--- src/rtl/instruction_executor.sv ---
// Executes one GPU draw instruction at a time against the framebuffer write port.
// Holds the draw state (colour, cursor) and pulses o_instr_done to release the upstream buffer.
module instruction_executor #(
  parameter int H_RES   = 640,
  parameter int V_RES   = 480,
  parameter int ADDR_W  = 19,
  parameter int COLOR_W = 8
) (
  input  logic               i_clk,
  input  logic               i_reset_n,
  input  logic               i_instr_valid,
  input  logic [31:0]        i_instruction,
  output logic               o_instr_done,
  output logic               o_busy,
  output logic               o_illegal,
  output logic               o_fb_we,
  output logic [ADDR_W-1:0]  o_fb_addr,
  output logic [COLOR_W-1:0] o_fb_data,
  input  logic               i_fb_ready
);

  localparam int CNT_W = ADDR_W + 1;

  localparam logic [3:0] OP_NOP       = 4'h0;
  localparam logic [3:0] OP_SET_COLOR = 4'h1;
  localparam logic [3:0] OP_SET_XY    = 4'h2;
  localparam logic [3:0] OP_PIXEL     = 4'h3;
  localparam logic [3:0] OP_HLINE     = 4'h4;
  localparam logic [3:0] OP_CLEAR     = 4'h5;

  typedef enum logic [1:0] {
    S_IDLE,
    S_DECODE,
    S_DRAW,
    S_DONE
  } state_t;

  state_t             state_q, state_d;
  logic [31:0]        instr_q, instr_d;
  logic [COLOR_W-1:0] color_q, color_d;
  logic [9:0]         cur_x_q, cur_x_d;
  logic [8:0]         cur_y_q, cur_y_d;
  logic [ADDR_W-1:0]  addr_q, addr_d;
  logic [CNT_W-1:0]   count_q, count_d;
  logic               illegal_q, illegal_d;

  logic [3:0]         op;
  logic [9:0]         arg_x;
  logic [8:0]         arg_y;
  logic [9:0]         arg_len;
  logic [COLOR_W-1:0] arg_col;
  logic               xy_out_of_range;
  logic [ADDR_W-1:0]  cursor_addr;
  logic [CNT_W-1:0]   hline_room;
  logic [CNT_W-1:0]   len_ext;
  logic [CNT_W-1:0]   hline_count;

  assign op      = instr_q[31:28];
  assign arg_x   = instr_q[27:18];
  assign arg_y   = instr_q[17:9];
  assign arg_len = instr_q[9:0];
  assign arg_col = instr_q[COLOR_W-1:0];

  assign xy_out_of_range = (int'(arg_x) >= H_RES) || (int'(arg_y) >= V_RES);
  assign cursor_addr     = ADDR_W'(cur_y_q) * ADDR_W'(H_RES) + ADDR_W'(cur_x_q);

  // Cursor is always a legal coordinate, so the room left on the line is at least one pixel.
  assign hline_room  = CNT_W'(H_RES) - CNT_W'(cur_x_q);
  assign len_ext     = CNT_W'(arg_len);
  assign hline_count = (len_ext < hline_room) ? len_ext : hline_room;

  always_comb begin
    state_d   = state_q;
    instr_d   = instr_q;
    color_d   = color_q;
    cur_x_d   = cur_x_q;
    cur_y_d   = cur_y_q;
    addr_d    = addr_q;
    count_d   = count_q;
    illegal_d = illegal_q;

    case (state_q)
      S_IDLE: begin
        if (i_instr_valid) begin
          instr_d   = i_instruction;
          illegal_d = 1'b0;
          state_d   = S_DECODE;
        end
      end

      S_DECODE: begin
        state_d = S_DONE;
        case (op)
          OP_NOP: ;
          OP_SET_COLOR: color_d = arg_col;
          OP_SET_XY: begin
            if (xy_out_of_range) begin
              illegal_d = 1'b1;
            end else begin
              cur_x_d = arg_x;
              cur_y_d = arg_y;
            end
          end
          OP_PIXEL: begin
            addr_d  = cursor_addr;
            count_d = CNT_W'(1);
            state_d = S_DRAW;
          end
          OP_HLINE: begin
            addr_d  = cursor_addr;
            count_d = hline_count;
            // A zero-length line retires without touching the framebuffer.
            if (arg_len != 10'd0) state_d = S_DRAW;
          end
          OP_CLEAR: begin
            addr_d  = '0;
            count_d = CNT_W'(H_RES * V_RES);
            state_d = S_DRAW;
          end
          default: illegal_d = 1'b1;
        endcase
      end

      S_DRAW: begin
        if (i_fb_ready) begin
          addr_d  = addr_q + ADDR_W'(1);
          count_d = count_q - CNT_W'(1);
          if (count_q == CNT_W'(1)) state_d = S_DONE;
        end
      end

      S_DONE: state_d = S_IDLE;

      default: state_d = S_IDLE;
    endcase
  end

  always_ff @(posedge i_clk or negedge i_reset_n) begin
    if (!i_reset_n) begin
      state_q   <= S_IDLE;
      instr_q   <= '0;
      color_q   <= '0;
      cur_x_q   <= '0;
      cur_y_q   <= '0;
      addr_q    <= '0;
      count_q   <= '0;
      illegal_q <= 1'b0;
    end else begin
      state_q   <= state_d;
      instr_q   <= instr_d;
      color_q   <= color_d;
      cur_x_q   <= cur_x_d;
      cur_y_q   <= cur_y_d;
      addr_q    <= addr_d;
      count_q   <= count_d;
      illegal_q <= illegal_d;
    end
  end

  // Decoded straight from the state register so a reset drops the write strobe at once.
  assign o_fb_we      = (state_q == S_DRAW);
  assign o_instr_done = (state_q == S_DONE);
  assign o_illegal    = (state_q == S_DONE) && illegal_q;
  assign o_busy       = (state_q != S_IDLE);
  assign o_fb_addr    = addr_q;
  assign o_fb_data    = color_q;

endmodule

--- config.mk ---
export PLATFORM = ihp-sg13g2
export DESIGN_NAME = instruction_executor
export DESIGN_NICKNAME = d
export VERILOG_FILES = /design/src/rtl/instruction_executor.sv
export SDC_FILE = /design/constraint.sdc
export NUM_CORES = 1
export LEC_CHECK = 0
export CAP_MARGIN = 40
export CORE_UTILIZATION = 45
export CTS_BUF_LIST = sg13g2_buf_8
export CTS_CLUSTER_SIZE = 4
export DETAILED_ROUTE_END_ITERATION = 10
export DONT_BUFFER_PORTS = 1
export SLEW_MARGIN = 20
export SYNTH_ARGS = -nofsm -noshare
export SYNTH_HDL_FRONTEND = slang
export SYNTH_SLANG_ARGS = --single-unit
--- constraint.sdc ---
create_clock -name i_clk -period 2 [get_ports i_clk]
set_input_delay 0.1 -clock i_clk [delete_from_list [all_inputs] [get_ports i_clk]]
set_output_delay 0.1 -clock i_clk [all_outputs]
set_load 0.005 [all_outputs]
Yosys cells after proc, flatten, opt, wreduce, memory -nomap -nowiden
Cells that the tools add are included.
{"block": "totals", "register_bits": 101, "latch_bits": 0, "ramBits": 0, "mem_bits_ro": 0, "inputBits": 36, "out_inout_bits": 31, "wordCells": 68, "n_memories": 0}
{"block": "classes", "addsub": 4, "n_mul": 1, "n_div": 0, "n_lt_le_gt_ge": 3, "n_eq_ne": 16, "shift": 0, "n_mux": 17, "n_bitwise": 1, "reduce_logical": 18}
{"operator": "19-bit one-hot mux with 2 select lines", "count": 2}
{"operator": "20-bit one-hot mux with 3 select lines", "count": 1}
{"operator": "20-bit 2-to-1 mux", "count": 2}
{"operator": "20-bit one-hot mux with 2 select lines", "count": 1}
{"operator": "20-bit by 1-bit == test with 1-bit output, second input constant", "count": 1}
{"operator": "10-bit by 20-bit < comparator with 1-bit output", "count": 1}
{"operator": "20-bit by 1-bit subtractor with 20-bit output, second input constant", "count": 1}
{"operator": "19-bit by 1-bit adder with 19-bit output, second input constant", "count": 1}
{"operator": "19-bit by 10-bit adder with 19-bit output", "count": 1}
{"operator": "19-bit 2-to-1 mux", "count": 1}
{"operator": "9-bit by 3-bit multiplier with 12-bit output, second input constant", "count": 1}
{"operator": "3-bit AND reduction", "count": 4}
{"operator": "10-bit by 10-bit subtractor with 11-bit output, first input constant", "count": 1}
{"operator": "10-bit greater-or-equal comparator, second input constant", "count": 1}
{"operator": "10-bit nonzero test", "count": 1}
{"operator": "9-bit greater-or-equal comparator, second input constant", "count": 1}
{"operator": "4-bit by 2-bit == test with 1-bit output, second input constant", "count": 2}
{"operator": "4-bit by 3-bit == test with 1-bit output, second input constant", "count": 2}
{"operator": "2-bit one-hot mux with 4 select lines", "count": 1}
{"operator": "2-bit 2-to-1 mux", "count": 3}
{"operator": "1-bit one-hot mux with 2 select lines", "count": 3}
{"operator": "2-bit nonzero test", "count": 3}
{"operator": "5-bit OR reduction", "count": 1}
{"operator": "2-bit == test, second input constant", "count": 2}
{"operator": "16 further kinds", "count": 22}

Logic depth before layout (Yosys ltp)
Gate-level depths: netlist of run 1.
{"block": "logic_depth", "word_depth": 5, "depth_mapped": 12, "mapped_depth_nobuf": 9}

Worst setup path after synthesis of run 1
No wires, ideal clock.
{"block": "synth_path", "kind": "reg-to-reg", "startpoint": "register cur_x_q[4]", "endpoint": "register count_q[7]", "setup_time_ps": 119, "arrival_time_ps": 1432, "required_ps": 1881, "slack_ps": 449, "stages_incl_launch_ff": 12, "path_buffers": 2, "period_less_slack_ps": 1551, "cell_sequence": "dfrbpq_1 buf_16 nor4_2 a21oi_2 nor4_2 nand3b_1 a21oi_1 nor2_1 a21o_2 buf_8 a21o_1 a21o_1"}
{"block": "synth_via", "elab_chain_len": 5}
{"element": "start: declaration", "line_no": "41", "rtl": "logic [9:0] cur_x_q, cur_x_d;"}
{"element": "start signal: assignment", "line_no": "152", "rtl": "cur_x_q <= cur_x_d;"}
{"element": "10-bit by 10-bit subtractor with 11-bit output *", "line_no": "68", "rtl": "assign hline_room = CNT_W'(H_RES) - CNT_W'(cur_x_q);"}
{"element": "10-bit by 20-bit < comparator with 1-bit output", "line_no": "70", "rtl": "assign hline_count = (len_ext < hline_room) ? len_ext : hline_room;"}
{"element": "20-bit 2-to-1 mux *", "line_no": "70"}
{"element": "20-bit one-hot mux with 3 select lines *", "line_no": "93", "rtl": "case (op)"}
{"element": "20-bit one-hot mux with 2 select lines *", "line_no": "82", "rtl": "case (state_q)"}
{"element": "end signal: assignment", "line_no": "155", "rtl": "count_q <= count_d;"}
{"element": "end: declaration", "line_no": "44", "rtl": "logic [CNT_W-1:0] count_q, count_d;"}
Mark *: on every way between the ends. The rest lies on a longest branch, timed or not.
A chain may end at the register's enable or synchronous reset.

Worst setup path in the final report of run 1
{"block": "layout_path", "startpoint": "register cur_y_q[5]", "endpoint": "register addr_q[16], in the netlist o_fb_addr[16]"}
{"block": "layout_via", "elab_chain_len": 4}
{"element": "start: declaration", "line_no": "42", "rtl": "logic [8:0] cur_y_q, cur_y_d;"}
{"element": "start signal: assignment", "line_no": "153", "rtl": "cur_y_q <= cur_y_d;"}
{"element": "9-bit by 3-bit multiplier with 12-bit output", "line_no": "65", "rtl": "assign cursor_addr = ADDR_W'(cur_y_q) * ADDR_W'(H_RES) + ADDR_W'(cur_x_q);"}
{"element": "19-bit by 10-bit adder with 19-bit output", "line_no": "65"}
{"element": "19-bit one-hot mux with 2 select lines", "line_no": "93"}
{"element": "19-bit one-hot mux with 2 select lines", "line_no": "82"}
{"element": "end signal: assignment", "line_no": "154", "rtl": "addr_q <= addr_d;"}
{"element": "end: declaration", "line_no": "43", "rtl": "logic [ADDR_W-1:0] addr_q, addr_d;"}
No other way between the ends.

==> results of run 1 <==
final cells by class:
| cell class | instances | area share (%) |
|---|---|---|
| Multi-Input combinational cell | 538 | 46.9 |
| Sequential cell | 101 | 40.1 |
| Timing Repair Buffer | 91 | 7.90 |
| Clock buffer | 17 | 3.25 |
| Inverter | 29 | 1.29 |
| Clock inverter | 11 | 0.486 |
where the power goes:
group / internal (uW) / switching, uW
clock network: 636 / 510
registers: 3950 / 709
logic: 1620 / 1960
total: 6210 / 3180
cells by family (layout without fill, tap and decap cells):
family / after synthesis / in the layout / share of synthesized area, %
buffers and inverters: 91 / 148 / 7.16
AOI/OAI and AO/OA: 190 / 190 / 16.5
DFF: 101 / 101 / 42.8
muxes: 62 / 62 / 9.73
and+or+nand+nor: 259 / 259 / 20.5
xor gates and xnor gates: 27 / 27 / 3.39
worst min path at each step:
| stage | endpoint | slack [ns] | cells past startpoint |
|---|---|---|---|
| after floorplan | count_q[0] | 0.20 | 0 |
| after global placement | instr_q[31] | 0.23 | 1 |
| after detailed placement | instr_q[5] | 0.23 | 1 |
| after CTS | state_q[0] | 0.005 | 2 |
| after global routing | state_q[0] | 0.03 | 2 |
| final | o_fb_addr[2] | -0.01 | 0 |
stage by stage:
stage | util, % | hold WS (ns) | setup WS, ns
3_3_place_gp | 44.7 | 0.232 | 0.342
2_1_floorplan | - | 0.197 | 0.449
6_report | 48.6 | -0.0130 | 0.244
4_1_cts | 48.6 | 0.00535 | 0.265
5_1_grt | 48.6 | 0.0261 | 0.0879
3_5_place_dp | 44.7 | 0.232 | 0.281
layer usage:
layer	vias to the layer above	GRT usage, %	wire, um
Metal4	3	0.0232	815
Metal1	2741	-	-
Metal5	-	0	15
Metal3	163	13.2	10400
Metal2	2462	18.4	10800
cells in the mapped netlist, types with 5 or more instances:
cell               n
sg13g2_nand2_1    59
sg13g2_buf_2      14
sg13g2_nor4_2      5
sg13g2_nand3_1    18
sg13g2_mux2_1     62
sg13g2_a21oi_1    45
sg13g2_nor4_1     12
sg13g2_nor2_1     56
sg13g2_buf_1      32
sg13g2_o21ai_1    91
sg13g2_nor3_1     21
sg13g2_a22oi_1    23
sg13g2_inv_1      28
sg13g2_xor2_1      8
sg13g2_buf_8       5
sg13g2_xnor2_1    19
sg13g2_and4_1      6
sg13g2_or2_1      10
sg13g2_dfrbpq_1  101
sg13g2_nor2b_1    11
sg13g2_and2_1     14
sg13g2_nand4_1     8
sg13g2_buf_4      10
sg13g2_a221oi_1   11
sg13g2_nand2b_1   15
sg13g2_a21o_1     16
flip-flops by register name, indices dropped and copies added, names as in the netlist:
register and count:
count_q 20, state_q 2, cur_y_q 9, cur_x_q 10, instr_q 32, illegal_q 1
o_fb_data 8, o_fb_addr 19
critical path, delay by kind of cell, from the launching register on:
kind            cells  cell delay (ns)
simple gates        4             0.44
compound gates      5             0.75
flops               1             0.26
buf+inv             1             0.17
==> Implementation_results.wiki, run 1 <==
{| class="wikitable"
! Metric !! Value
|-
| Count of antenna diodes in the layout || 0
|-
| Worst r2r dst || o_fb_addr[16]
|-
| Final hold vios || 17
|-
| Number of global-route vias before repair || 5345
|-
| Buffer cell driving the clock tree root || sg13g2_buf_8
|-
| Largest net degree at the start of global routing || 102
|-
| Type of the worst min-delay path || input port to async pin
|-
| Core Footprint || 25400 sq um
|-
| First-pass iteration count of the detailed router || 4
|-
| Transition time at the pin with the least slew margin || 0.352 ns
|-
| Remaining design rule violation count || 0
|-
| First-iteration detailed-routing DRC count || 330
|-
| Buffers inserted during post-CTS setup optimization || 0
|-
| Prevailing post-synth register cell || sg13g2_dfrbpq_1
|-
| Reg2reg path depth || 10
|-
| Gate count after technology mapping || 730
|-
| Top library cells by usage in the layout, fill and taps aside || 101 x sg13g2_dfrbpq_1, 91 x sg13g2_o21ai_1, 62 x sg13g2_mux2_1
|-
| Critical Path End || o_fb_addr[16]
|-
| Post-synth top area cell || sg13g2_dfrbpq_1
|-
| Post-cts sizing count || 0
|-
| Later-pin clock latency in the skew report || 0.23 ns
|-
| Violated checks || hold timing, fanout limit
|-
| Ratio of cells with drive above 1 in the final layout || 6.10%
|-
| Fin. max-slew vios || 0
|-
| Worst hold margin || -0.0130 ns
|-
| Number of fill cells in the layout || 1459
|-
| Number of synthesis warnings || 1
|-
| Start point of the critical path || cur_y_q[5]
|-
| Post-route cell area || 12300 sq um
|-
| Remaining antenna violation count after routing || 0
|-
| Highest net fanout along the worst path || 8
|-
| Setup slack of the worst register-to-register path || 0.24 ns
|-
| Total routed wirelength || 22.0 mm
|-
| Footprint of the multi-input gates || 5790 sq um
|-
| Layout-stage area growth over the synthesis result || 6.64%
|-
| Die Y || 195 um
|-
| Boundary Pins || 67
|-
| Crit start category || register
|-
| Register bit count reported by yosys || 101
|-
| Number of H-tree levels || 4
|-
| Cell area after placement || 11300 sq um
|-
| Wire length of the first global-routing pass || 34.9 mm
|-
| Final estimated routing congestion in global placement || 0.511
|-
| Antenna violations before repair || 0
|-
| Post-detail-place hpwl || 16.6 mm
|-
| Post-layout net count || 814
|-
| List of cells traversed by the critical path || buf_1 -> nand2_1 -> nor3_1 -> a21o_1 -> o21ai_1 -> a21o_1 -> a221oi_1 -> nor3_2 -> nand2b_1 -> o21ai_1
|-
| Top cell type's share of synthesized area || 42.8%
|-
| Horizontal extent of the die || 195 um
|-
| Syn Nets || 766
|-
| Max frequency || 0.569 GHz
|-
| Register cell area after layout || 4950 sq um
|-
| Clk pin slew, worst setup/hold paths || 0.03 ns
|-
| Setup-failing EPs final || 0
|-
| Sequential-to-total area share from yosys stat || 42.8%
|-
| Power density normalized to cell area || 762 nW/um^2
|-
| Worst clock skew on the final layout || 0.00439 ns
|-
| Total die area || 38100 sq um
|-
| Number of well taps || 0
|-
| CTS buffer count || 17
|-
| Worst Setup Path Type || register to register
|-
| Capturing element type of the critical path || register
|-
| Most common cell after layout, fill and taps aside || sg13g2_dfrbpq_1
|-
| Overflow left after global routing || 0
|-
| Post-synthesis area per instance || 15.8 sq um
|-
| Total number of vias || 5369
|-
| Cells taking the most area after synthesis || sg13g2_dfrbpq_1 43%, sg13g2_mux2_1 9.7%, sg13g2_o21ai_1 7.1%
|-
| Count of unique library cells instantiated by Yosys || 39
|-
| Post-route minimum period || 1.76 ns
|-
| RSZ-0062 raised after global routing || false
|-
| Number of cells in the design after placement || 727
|-
| Netlist area before placement || 11600 sq um
|-
| Total power || 9390 uW
|-
| Starting Density || 45.6%
|-
| Critical path data arrival time || 1.85 ns
|-
| Total track usage || 7.76%
|-
| Highest-delay cell along the critical path || sg13g2_dfrbpq_1
|-
| Ratio of final minimum period to clock period || 87.8%
|-
| Via density per instance || 6.82
|-
| Port buffer count || 0
|-
| Slowest stage delay, CP || 0.26 ns
|-
| Number of cell rows || 42
|-
| DR WL/cell || 28.0 um
|-
| R2R Path Start || cur_y_q[5]
|-
| Maximum buffer depth of the clock tree || 2
|-
| Critical Path RT || 2.09 ns
|-
| Count of maximum capacitance violations || 0
|-
| Outcome || finished with violations
|-
| Worst IR Drop VDD || 19.7 mV
|-
| Count of placed standard cells in the final layout, fillers left out || 787
|-
| Number of max-fanout violations in the final report || 1
|-
| Leakage || 0.884 uW
|-
| Quantity of hold-fixing buffers added after cts || 32
|-
| TritonCTS clock tree || done
|-
| Setup_tns || 0 ns
|-
| Max-slew headroom at the worst pin || 86.0%
|-
| Clk sinks || 101
|}
(Power assumes the default switching activity.)
==> run 2: changes to the inputs <==
- ABC_AREA: not set -> 1
==> Implementation_results.wiki, run 2 <==
{| class="wikitable"
! Metric !! Value
|-
| CTS buffer count || 17 (unchanged)
|-
| Crit start category || register
|-
| Post-synthesis area per instance || 13.8 sq um (-13%)
|-
| Outcome || finished with violations
|-
| Count of maximum capacitance violations || 0 (unchanged)
|-
| Antenna violations before repair || 0 (unchanged)
|-
| Horizontal extent of the die || 187 um (-4.0%)
|-
| Number of max-fanout violations in the final report || 1 (unchanged)
|-
| Cell area after placement || 10600 sq um (-6.7%)
|-
| Ratio of final minimum period to clock period || 91.1% (+3.2 points)
|-
| Leakage || 0.730 uW (-17%)
|-
| Xor and xnor area share after synthesis || 4.86% (+1.5 points)
|-
| First-iteration detailed-routing DRC count || 218 (-34%)
|-
| Worst clock skew on the final layout || 0.00483 ns (+0.000431 ns)
|-
| Worst Path Buf+Inv || 1 (unchanged)
|-
| Worst hold margin || -0.0202 ns (-0.00716 ns)
|-
| Post-layout net count || 869 (+6.8%)
|-
| Total die area || 35100 sq um (-7.9%)
|-
| Starting Density || 46.6% (+1.1 points)
|-
| Total routed wirelength || 19.4 mm (-12%)
|-
| Count of placed standard cells in the final layout, fillers left out || 842 (+7.0%)
|-
| Register bit count reported by yosys || 101 (unchanged)
|-
| Via density per instance || 5.93 (-13%)
|-
| Final estimated routing congestion in global placement || 0.510 (-0.14%)
|-
| Transition time at the pin with the least slew margin || 0.416 ns (+0.0643 ns)
|-
| P_sw || 2950 uW (-7.4%)
|-
| Die Y || 187 um (-4.0%)
|-
| Remaining design rule violation count || 0 (unchanged)
|-
| Syn Nets || 792 (+3.4%)
|-
| Sequential-to-total area share from yosys stat || 47.3% (+4.5 points)
|-
| Setup-failing EPs final || 0 (unchanged)
|-
| Gate count after technology mapping || 756 (+3.6%)
|-
| Final hold vios || 36 (+19)
|-
| Number of synthesis warnings || 1 (unchanged)
|-
| Number of fill cells in the layout || 1286 (-12%)
|-
| Synthesized-area fraction occupied by and/or/nand/nor cells || 25.1% (+4.6 points)
|-
| Total number of vias || 4996 (-6.9%)
|-
| Buffer cell driving the clock tree root || sg13g2_buf_8
|-
| Proportion of power drawn by combinational gates || 36.8% (-1.4 points)
|-
| Max frequency || 0.549 GHz (-3.5%)
|-
| Top library cells by usage in the layout, fill and taps aside || 164 x sg13g2_nand2_1, 117 x sg13g2_inv_1, 101 x sg13g2_dfrbpq_1
|-
| Worst IR Drop VDD || 18.9 mV (-4.5%)
|-
| Port buffer count || 0 (unchanged)
|-
| Share of total power consumed by net switching || 33.2% (-0.68 points)
|-
| Crit. path cell count || 14 (+4)
|-
| Remaining antenna violation count after routing || 0 (unchanged)
|-
| Post-route cell area || 11700 sq um (-5.4%)
|-
| Overflow left after global routing || 0 (unchanged)
|-
| Type of the worst min-delay path || input port to async pin
|-
| Count of antenna diodes in the layout || 0 (unchanged)
|-
| Later-pin clock latency in the skew report || 0.23 ns (about the same)
|-
| Share of the synthesized area in compound gates (AO/OA/AOI/OAI) || 13.6% (-2.9 points)
|-
| Most flops, register || instr_q
|-
| Number of H-tree levels || 4 (unchanged)
|-
| Critical path data arrival time || 1.94 ns (+0.09 ns)
|-
| Critical Path RT || 2.12 ns (+0.03 ns)
|-
| Cell occurring most often along the worst timing path || sg13g2_nor3_2
|-
| Most common cell after layout, fill and taps aside || sg13g2_nand2_1
|-
| Violated checks || hold timing, fanout limit
|-
| Post-route minimum period || 1.82 ns (+0.0646 ns)
|-
| Core Footprint || 22400 sq um (-12%)
|-
| DR WL/cell || 23.0 um (-18%)
|-
| Number of flip-flops in the largest register || 32 (unchanged)
|-
| First-pass iteration count of the detailed router || 4 (unchanged)
|-
| Prevailing post-synth register cell || sg13g2_dfrbpq_1
|-
| Slowest stage delay, CP || 0.22 ns (-0.04 ns)
|-
| Count of unique library cells instantiated by Yosys || 30 (-23%)
|-
| Boundary Pins || 67 (unchanged)
|-
| Post-detail-place hpwl || 14.7 mm (-12%)
|-
| Most instantiated library cell after synthesis || sg13g2_nand2_1
|-
| Top cell type's share of synthesized area || 47.3% (+4.5 points)
|-
| Share of total power in sequential cells || 50.3% (+0.7 points)
|-
| Fraction of synthesized area in multiplexers || 1.04% (-8.7 points)
|-
| Clk pin slew, worst setup/hold paths || 0.03 ns (about the same)
|-
| Maximum buffer depth of the clock tree || 2 (unchanged)
|-
| Number of cell rows || 39 (-7.1%)
|-
| Number of well taps || 0 (unchanged)
|-
| Power density normalized to cell area || 761 nW/um^2 (-0.10%)
|-
| Capturing element type of the critical path || register
|-
| Ratio of cells with drive above 1 in the final layout || 6.29% (+0.20 points)
|-
| Clock Power Share || 12.9% (+0.7 points)
|-
| Dominant combinational cell family by area after synthesis || simple AND/OR/NAND/NOR gates
|-
| Highest net fanout along the worst path || 4 (-4)
|-
| Largest net degree at the start of global routing || 102 (unchanged)
|-
| Number of cells in the design after placement || 775 (+6.6%)
|-
| Netlist area before placement || 10500 sq um (-9.5%)
|-
| Total track usage || 7.52% (-0.24 points)
|-
| Worst Setup Path Type || register to register
|-
| Number of global-route vias before repair || 5059 (-5.4%)
|-
| Leading post-synthesis cells by instance count || 167 x sg13g2_nand2_1, 106 x sg13g2_inv_1, 101 x sg13g2_dfrbpq_1
|-
| Clk sinks || 101 (unchanged)
|-
| TritonCTS clock tree || done
|-
| Fin. max-slew vios || 0 (unchanged)
|-
| List of cells traversed by the critical path || nand2_2 -> nor3_2 -> nand4_1 -> nor3_2 -> nand3_1 -> nor3_2 -> nand3_1 -> buf_4 -> nor3_2 -> nand2_2 -> nand2_2 -> nor2b_2 -> nor2_2 -> nor2b_2
|-
| Wire length of the first global-routing pass || 31.3 mm (-10%)
|-
| Cells taking the most area after synthesis || sg13g2_dfrbpq_1 47%, sg13g2_nand2_1 12%, sg13g2_o21ai_1 6.0%
|-
| Max-slew headroom at the worst pin || 83.4% (-2.6 points)
|-
| Highest-delay cell along the critical path || sg13g2_dfrbpq_1
|-
| Critical path's top delay family || simple AND/OR/NAND/NOR gates
|-
| Total internal power || 5930 uW (-4.5%)
|-
| Layout-stage area growth over the synthesis result || 11.5%
|-
| Reg2reg path depth || 14 (+4)
|-
| Post-synth top area cell || sg13g2_dfrbpq_1
|}
## run 2: changes by cell type after synthesis, moves of 13 or more
| cell | delta |
|---|---|
| sg13g2_a21o_1 | -16 |
| sg13g2_buf_2 | -13 |
| sg13g2_inv_1 | +78 |
| sg13g2_mux2_1 | -56 |
| sg13g2_nand2_1 | +108 |
| sg13g2_nand3_1 | +19 |
| sg13g2_nor3_1 | -16 |
| sg13g2_o21ai_1 | -22 |
## run 2: what timing repair did
| action | CTS | global route |
|---|---|---|
| setup buffers | 0 | 7 |
| resized for setup | 0 | 8 |
| hold buffers | 32 | 0 |
| setup endpoints to repair | 0 | 10 |
| hold endpoints to repair | 32 | 0 |
## run 2: stage by stage
step,setup TNS (ns),total power (uW),util [%],hold WS [ns],setup slack (ns)
6_report,0,8880,52.0,-0.0202,0.179
5_1_grt,-0.0119,9500,52.0,0.0224,-0.0119
4_1_cts,0,8830,51.6,0.0141,0.0835
3_5_place_dp,0,7620,47.2,0.203,0.102
3_3_place_gp,0,7550,47.2,0.202,0.192
2_1_floorplan,0,6790,-,0.197,0.358
## run 2: path summary, 6_finish.rpt
kind,startpoint,endpoint,slack (ns)
min in group i_clk,i_instr_valid,state_q[0],0.03
setup reg to reg,o_fb_addr[0],o_fb_addr[18],0.18
setup / recovery,o_fb_addr[0],o_fb_addr[18],0.18
max in group asynchronous,i_reset_n,state_q[1],1.94
hold / removal,i_reset_n,cur_y_q[4],-0.02
hold reg to reg,count_q[13],count_q[13],0.30
## run 2: cell families after synthesis
family | count (synthesis)
multiplexers | 6
AND/OR/NAND/NOR | 327
flip-flops | 101
buffers and inverters | 136
AO/OA/AOI/OAI | 151
XOR/XNOR | 35
## run 2: worst reg2reg max path: stages (launching register included)
cell	delay, ns
sg13g2_dfrbpq_1	0.22
sg13g2_nand2_2	0.10
sg13g2_nor3_2	0.11
sg13g2_nand4_1	0.18
sg13g2_nor3_2	0.16
sg13g2_nand3_1	0.21
sg13g2_nor3_2	0.14
sg13g2_nand3_1	0.11
sg13g2_buf_4	0.11
sg13g2_nor3_2	0.09
sg13g2_nand2_2	0.07
sg13g2_nand2_2	0.03
sg13g2_nor2b_2	0.10
sg13g2_nor2_2	0.04
sg13g2_nor2b_2	0.04
## run 2: per-layer routing
layer | wire length (um) | global-route usage [%] | part of all wire [%]
Metal2 | 9870 | 17.9 | 51
Metal3 | 9090 | 12.7 | 47
Metal4 | 398 | 0 | 2.1
Metal5 | 0 | 0 | 0
## run 2: power groups by stage
stage               clock, uW  sequential [uW]  combinational [uW]
floorplan                   0             4330                2460
detailed placement          0             4500                3110
global route             1240             4550                3700
global placement            0             4490                3060
CTS                      1180             4480                3170
finish                   1150             4470                3260
## run 2: cell type report
type	count	area [sq um]	area share, %
Multi-Input combinational cell	519	4690	40.2
Clock buffer	17	401	3.44
Timing Repair Buffer	86	973	8.34
Inverter	108	595	5.10
Clock inverter	11	59.9	0.513
Sequential cell	101	4950	42.4
==> run 3: changes to the inputs <==
- SLEW_MARGIN: 20 -> not set
- clock period: 2 -> 1.7 ns (I/O delays scaled with it)
==> Implementation_results.wiki, run 3 (synthesis gave the netlist of run 2 again) <==
{| class="wikitable"
! Metric !! Value
|-
| Capturing element type of the critical path || register
|-
| Outcome || finished with violations
|-
| Total routed wirelength || 19.7 mm (+1.6%)
|-
| Post-route minimum period || 1.66 ns (-0.164 ns)
|-
| Ratio of cells with drive above 1 in the final layout || 8.77% (+2.5 points)
|-
| Highest metal layer with signal wires || Metal4
|-
| Count of antenna diodes in the layout || 0 (unchanged)
|-
| Layout-stage area growth over the synthesis result || 14.3%
|-
| First-iteration detailed-routing DRC count || 216 (-0.92%)
|-
| Proportion of power drawn by combinational gates || 39.1% (+2.3 points)
|-
| Leakage || 0.712 uW (-2.4%)
|-
| Later-pin clock latency in the skew report || 0.23 ns (about the same)
|-
| Number of flip-flops in the largest register || 32 (unchanged)
|-
| Clock Power Share || 12.5% (-0.4 points)
|-
| Routed length on Metal2 || 10.0 mm (+1.4%)
|-
| Buffer cell driving the clock tree root || sg13g2_buf_8
|-
| Count of placed standard cells in the final layout, fillers left out || 867 (+3.0%)
|-
| Max frequency || 0.603 GHz (+9.9%)
|-
| Power density normalized to cell area || 904 nW/um^2 (+19%)
|-
| Post-detail-place hpwl || 15.0 mm (+2.0%)
|-
| Final estimated routing congestion in global placement || 0.509 (-0.16%)
|-
| Highest-delay cell along the critical path || sg13g2_dfrbpq_1
|-
| Number of cell rows || 39 (unchanged)
|-
| Number of max-fanout violations in the final report || 1 (unchanged)
|-
| Clk pin slew, worst setup/hold paths || 0.03 ns (about the same)
|-
| Total length of routed Metal4 wires || 666 um (+67%)
|-
| Critical path data arrival time || 1.76 ns (-0.18 ns)
|-
| Setup-failing EPs final || 0 (unchanged)
|-
| Violated checks || hold timing, fanout limit
|-
| Worst IR Drop VDD || 17.2 mV (-8.7%)
|-
| Most flops, register || instr_q
|-
| DR WL/cell || 22.7 um (-1.3%)
|-
| Critical path's top delay family || simple AND/OR/NAND/NOR gates
|-
| Ratio of final minimum period to clock period || 97.5% (+6.4 points)
|-
| Clk sinks || 101 (unchanged)
|-
| Number of cells in the design after placement || 789 (+1.8%)
|-
| Die Y || 187 um (unchanged)
|-
| Maximum buffer depth of the clock tree || 2 (unchanged)
|-
| Final worst-path setup slack || 0.0426 ns (-0.136 ns)
|-
| Crit start category || register
|-
| Type of the worst min-delay path || input port to async pin
|-
| Number of H-tree levels || 4 (unchanged)
|-
| Fin. max-slew vios || 0 (unchanged)
|-
| P_sw || 3570 uW (+21%)
|-
| Critical Path RT || 1.80 ns (-0.32 ns)
|-
| Post-layout util || 53.3% (+1.3 points)
|-
| Metal3 routed WL || 8.99 mm (-1.1%)
|-
| RSZ-0062 raised after global routing || true
|-
| Wire length of the first global-routing pass || 31.3 mm (about the same)
|-
| Total die area || 35100 sq um (unchanged)
|-
| Post-layout net count || 894 (+2.9%)
|-
| Number of global-route vias before repair || 5111 (+1.0%)
|-
| Top library cells by usage in the layout, fill and taps aside || 157 x sg13g2_nand2_1, 117 x sg13g2_inv_1, 95 x sg13g2_dfrbpq_1
|-
| Via density per instance || 5.87 (-1.2%)
|-
| Share of total power in sequential cells || 48.4% (-1.9 points)
|-
| Core Footprint || 22400 sq um (unchanged)
|-
| List of cells traversed by the critical path || nor2_2 -> nand3_1 -> nor2_2 -> nand3_1 -> buf_2 -> xnor2_1 -> nor2_1 -> nor2_1 -> nand2_1 -> nand2_1 -> nand2_2 -> buf_8 -> nand2_1 -> nand3_1 -> a22oi_1
|-
| Total track usage || 7.48% (-0.047 points)
|-
| Share of total power consumed by net switching || 33.1% (-0.11 points)
|-
| Worst hold margin || -0.0340 ns (-0.0139 ns)
|-
| Starting Density || 46.6% (unchanged)
|-
| Post-placement worst setup slack || 0.0174 ns (-0.0846 ns)
|-
| Overflow left after global routing || 0 (unchanged)
|-
| Worst Path Buf+Inv || 2 (+1)
|-
| TritonCTS clock tree || done
|-
| Max-slew headroom at the worst pin || 85.7% (+2.3 points)
|-
| Count of maximum capacitance violations || 0 (unchanged)
|-
| Number of well taps || 0 (unchanged)
|-
| Total number of vias || 5085 (+1.8%)
|-
| Worst clock skew on the final layout || 0.00930 ns (+0.00447 ns)
|-
| First-pass iteration count of the detailed router || 4 (unchanged)
|-
| Final hold vios || 14 (-61%)
|-
| Antenna violations before repair || 0 (unchanged)
|-
| Boundary Pins || 67 (unchanged)
|-
| Horizontal extent of the die || 187 um (unchanged)
|-
| Most common cell after layout, fill and taps aside || sg13g2_nand2_1
|-
| Number of fill cells in the layout || 1307 (+1.6%)
|-
| Highest net fanout along the worst path || 7 (+3)
|-
| CTS buffer count || 17 (unchanged)
|-
| Remaining antenna violation count after routing || 0 (unchanged)
|-
| Largest net degree at the start of global routing || 102 (unchanged)
|-
| Remaining design rule violation count || 0 (unchanged)
|-
| Port buffer count || 0 (unchanged)
|-
| Worst Setup Path Type || register to register
|-
| Transition time at the pin with the least slew margin || 0.359 ns (-0.0570 ns)
|-
| Slowest stage delay, CP || 0.18 ns (-0.04 ns)
|-
| Total internal power || 7230 uW (+22%)
|}
[run 3: cell count changes in the layout (fill, tap and decap cells not counted), moves of 2 or more]
cell	before	now
sg13g2_a21oi_1	55	53
sg13g2_buf_8	19	21
sg13g2_buf_2	6	9
sg13g2_nor2_1	64	62
sg13g2_nand2_2	10	17
sg13g2_dlygate4sd3_1	32	34
sg13g2_dfrbpq_1	101	95
sg13g2_buf_1	44	63
sg13g2_nor2_2	5	7
sg13g2_a21oi_2	1	3
sg13g2_dfrbpq_2	0	6
sg13g2_nand2_1	164	157
[run 3: metal layers]
metal   vias to the layer above  track usage, %
Metal5                        -               0
Metal4                        0          0.0126
Metal3                       91            12.6
Metal2                     2271            17.8
Metal1                     2723               -
[run 3: timing repair]
item	in CTS	in global routing
gates resized for setup	0	31
endpoints found under the hold margin	33	1
hold buffers	33	1
setup buffers	0	16
setup endpoints to repair	0	16
[run 3: worst paths after layout]
kind,startpoint,slack (ns),end,cells past startpoint
worst max-delay path,cur_x_q[0],0.04,count_q[3],15
worst min-delay path,i_reset_n,-0.03,instr_q[17],0
worst max register to register,cur_x_q[0],0.04,count_q[3],15
worst min register to register,count_q[12],0.29,count_q[12],2
max in group asynchronous,i_reset_n,1.35,cur_y_q[8],1
min in group i_clk,i_fb_ready,0.09,state_q[0],4
[run 3: final cells by class]
cell class / instances / area [sq um] / share of cell area, %
clock inverter: 11 / 59.9 / 0.501
inverter: 108 / 595 / 4.98
sequential: 101 / 4960 / 41.5
timing repair buffer: 111 / 1200 / 10.1
clock buffer: 17 / 401 / 3.35
multi-input combinational: 519 / 4740 / 39.6
[run 3: through the flow]
stage	setup TNS [ns]	total power (uW)	area, sq um
2_1_floorplan	0	7990	10500
3_3_place_gp	0	8940	10700
3_5_place_dp	0	9040	10700
4_1_cts	0	10500	11700
5_1_grt	-0.764	11600	12000
6_report	0	10800	12000
[run 3: power by group through the flow]
stage	sequential (uW)	clock [uW]	combinational (uW)
finish	5230	1350	4220
global route	5340	1460	4770
CTS	5240	1390	3830
floorplan	5090	0	2900
global placement	5250	0	3690
detailed placement	5270	0	3770
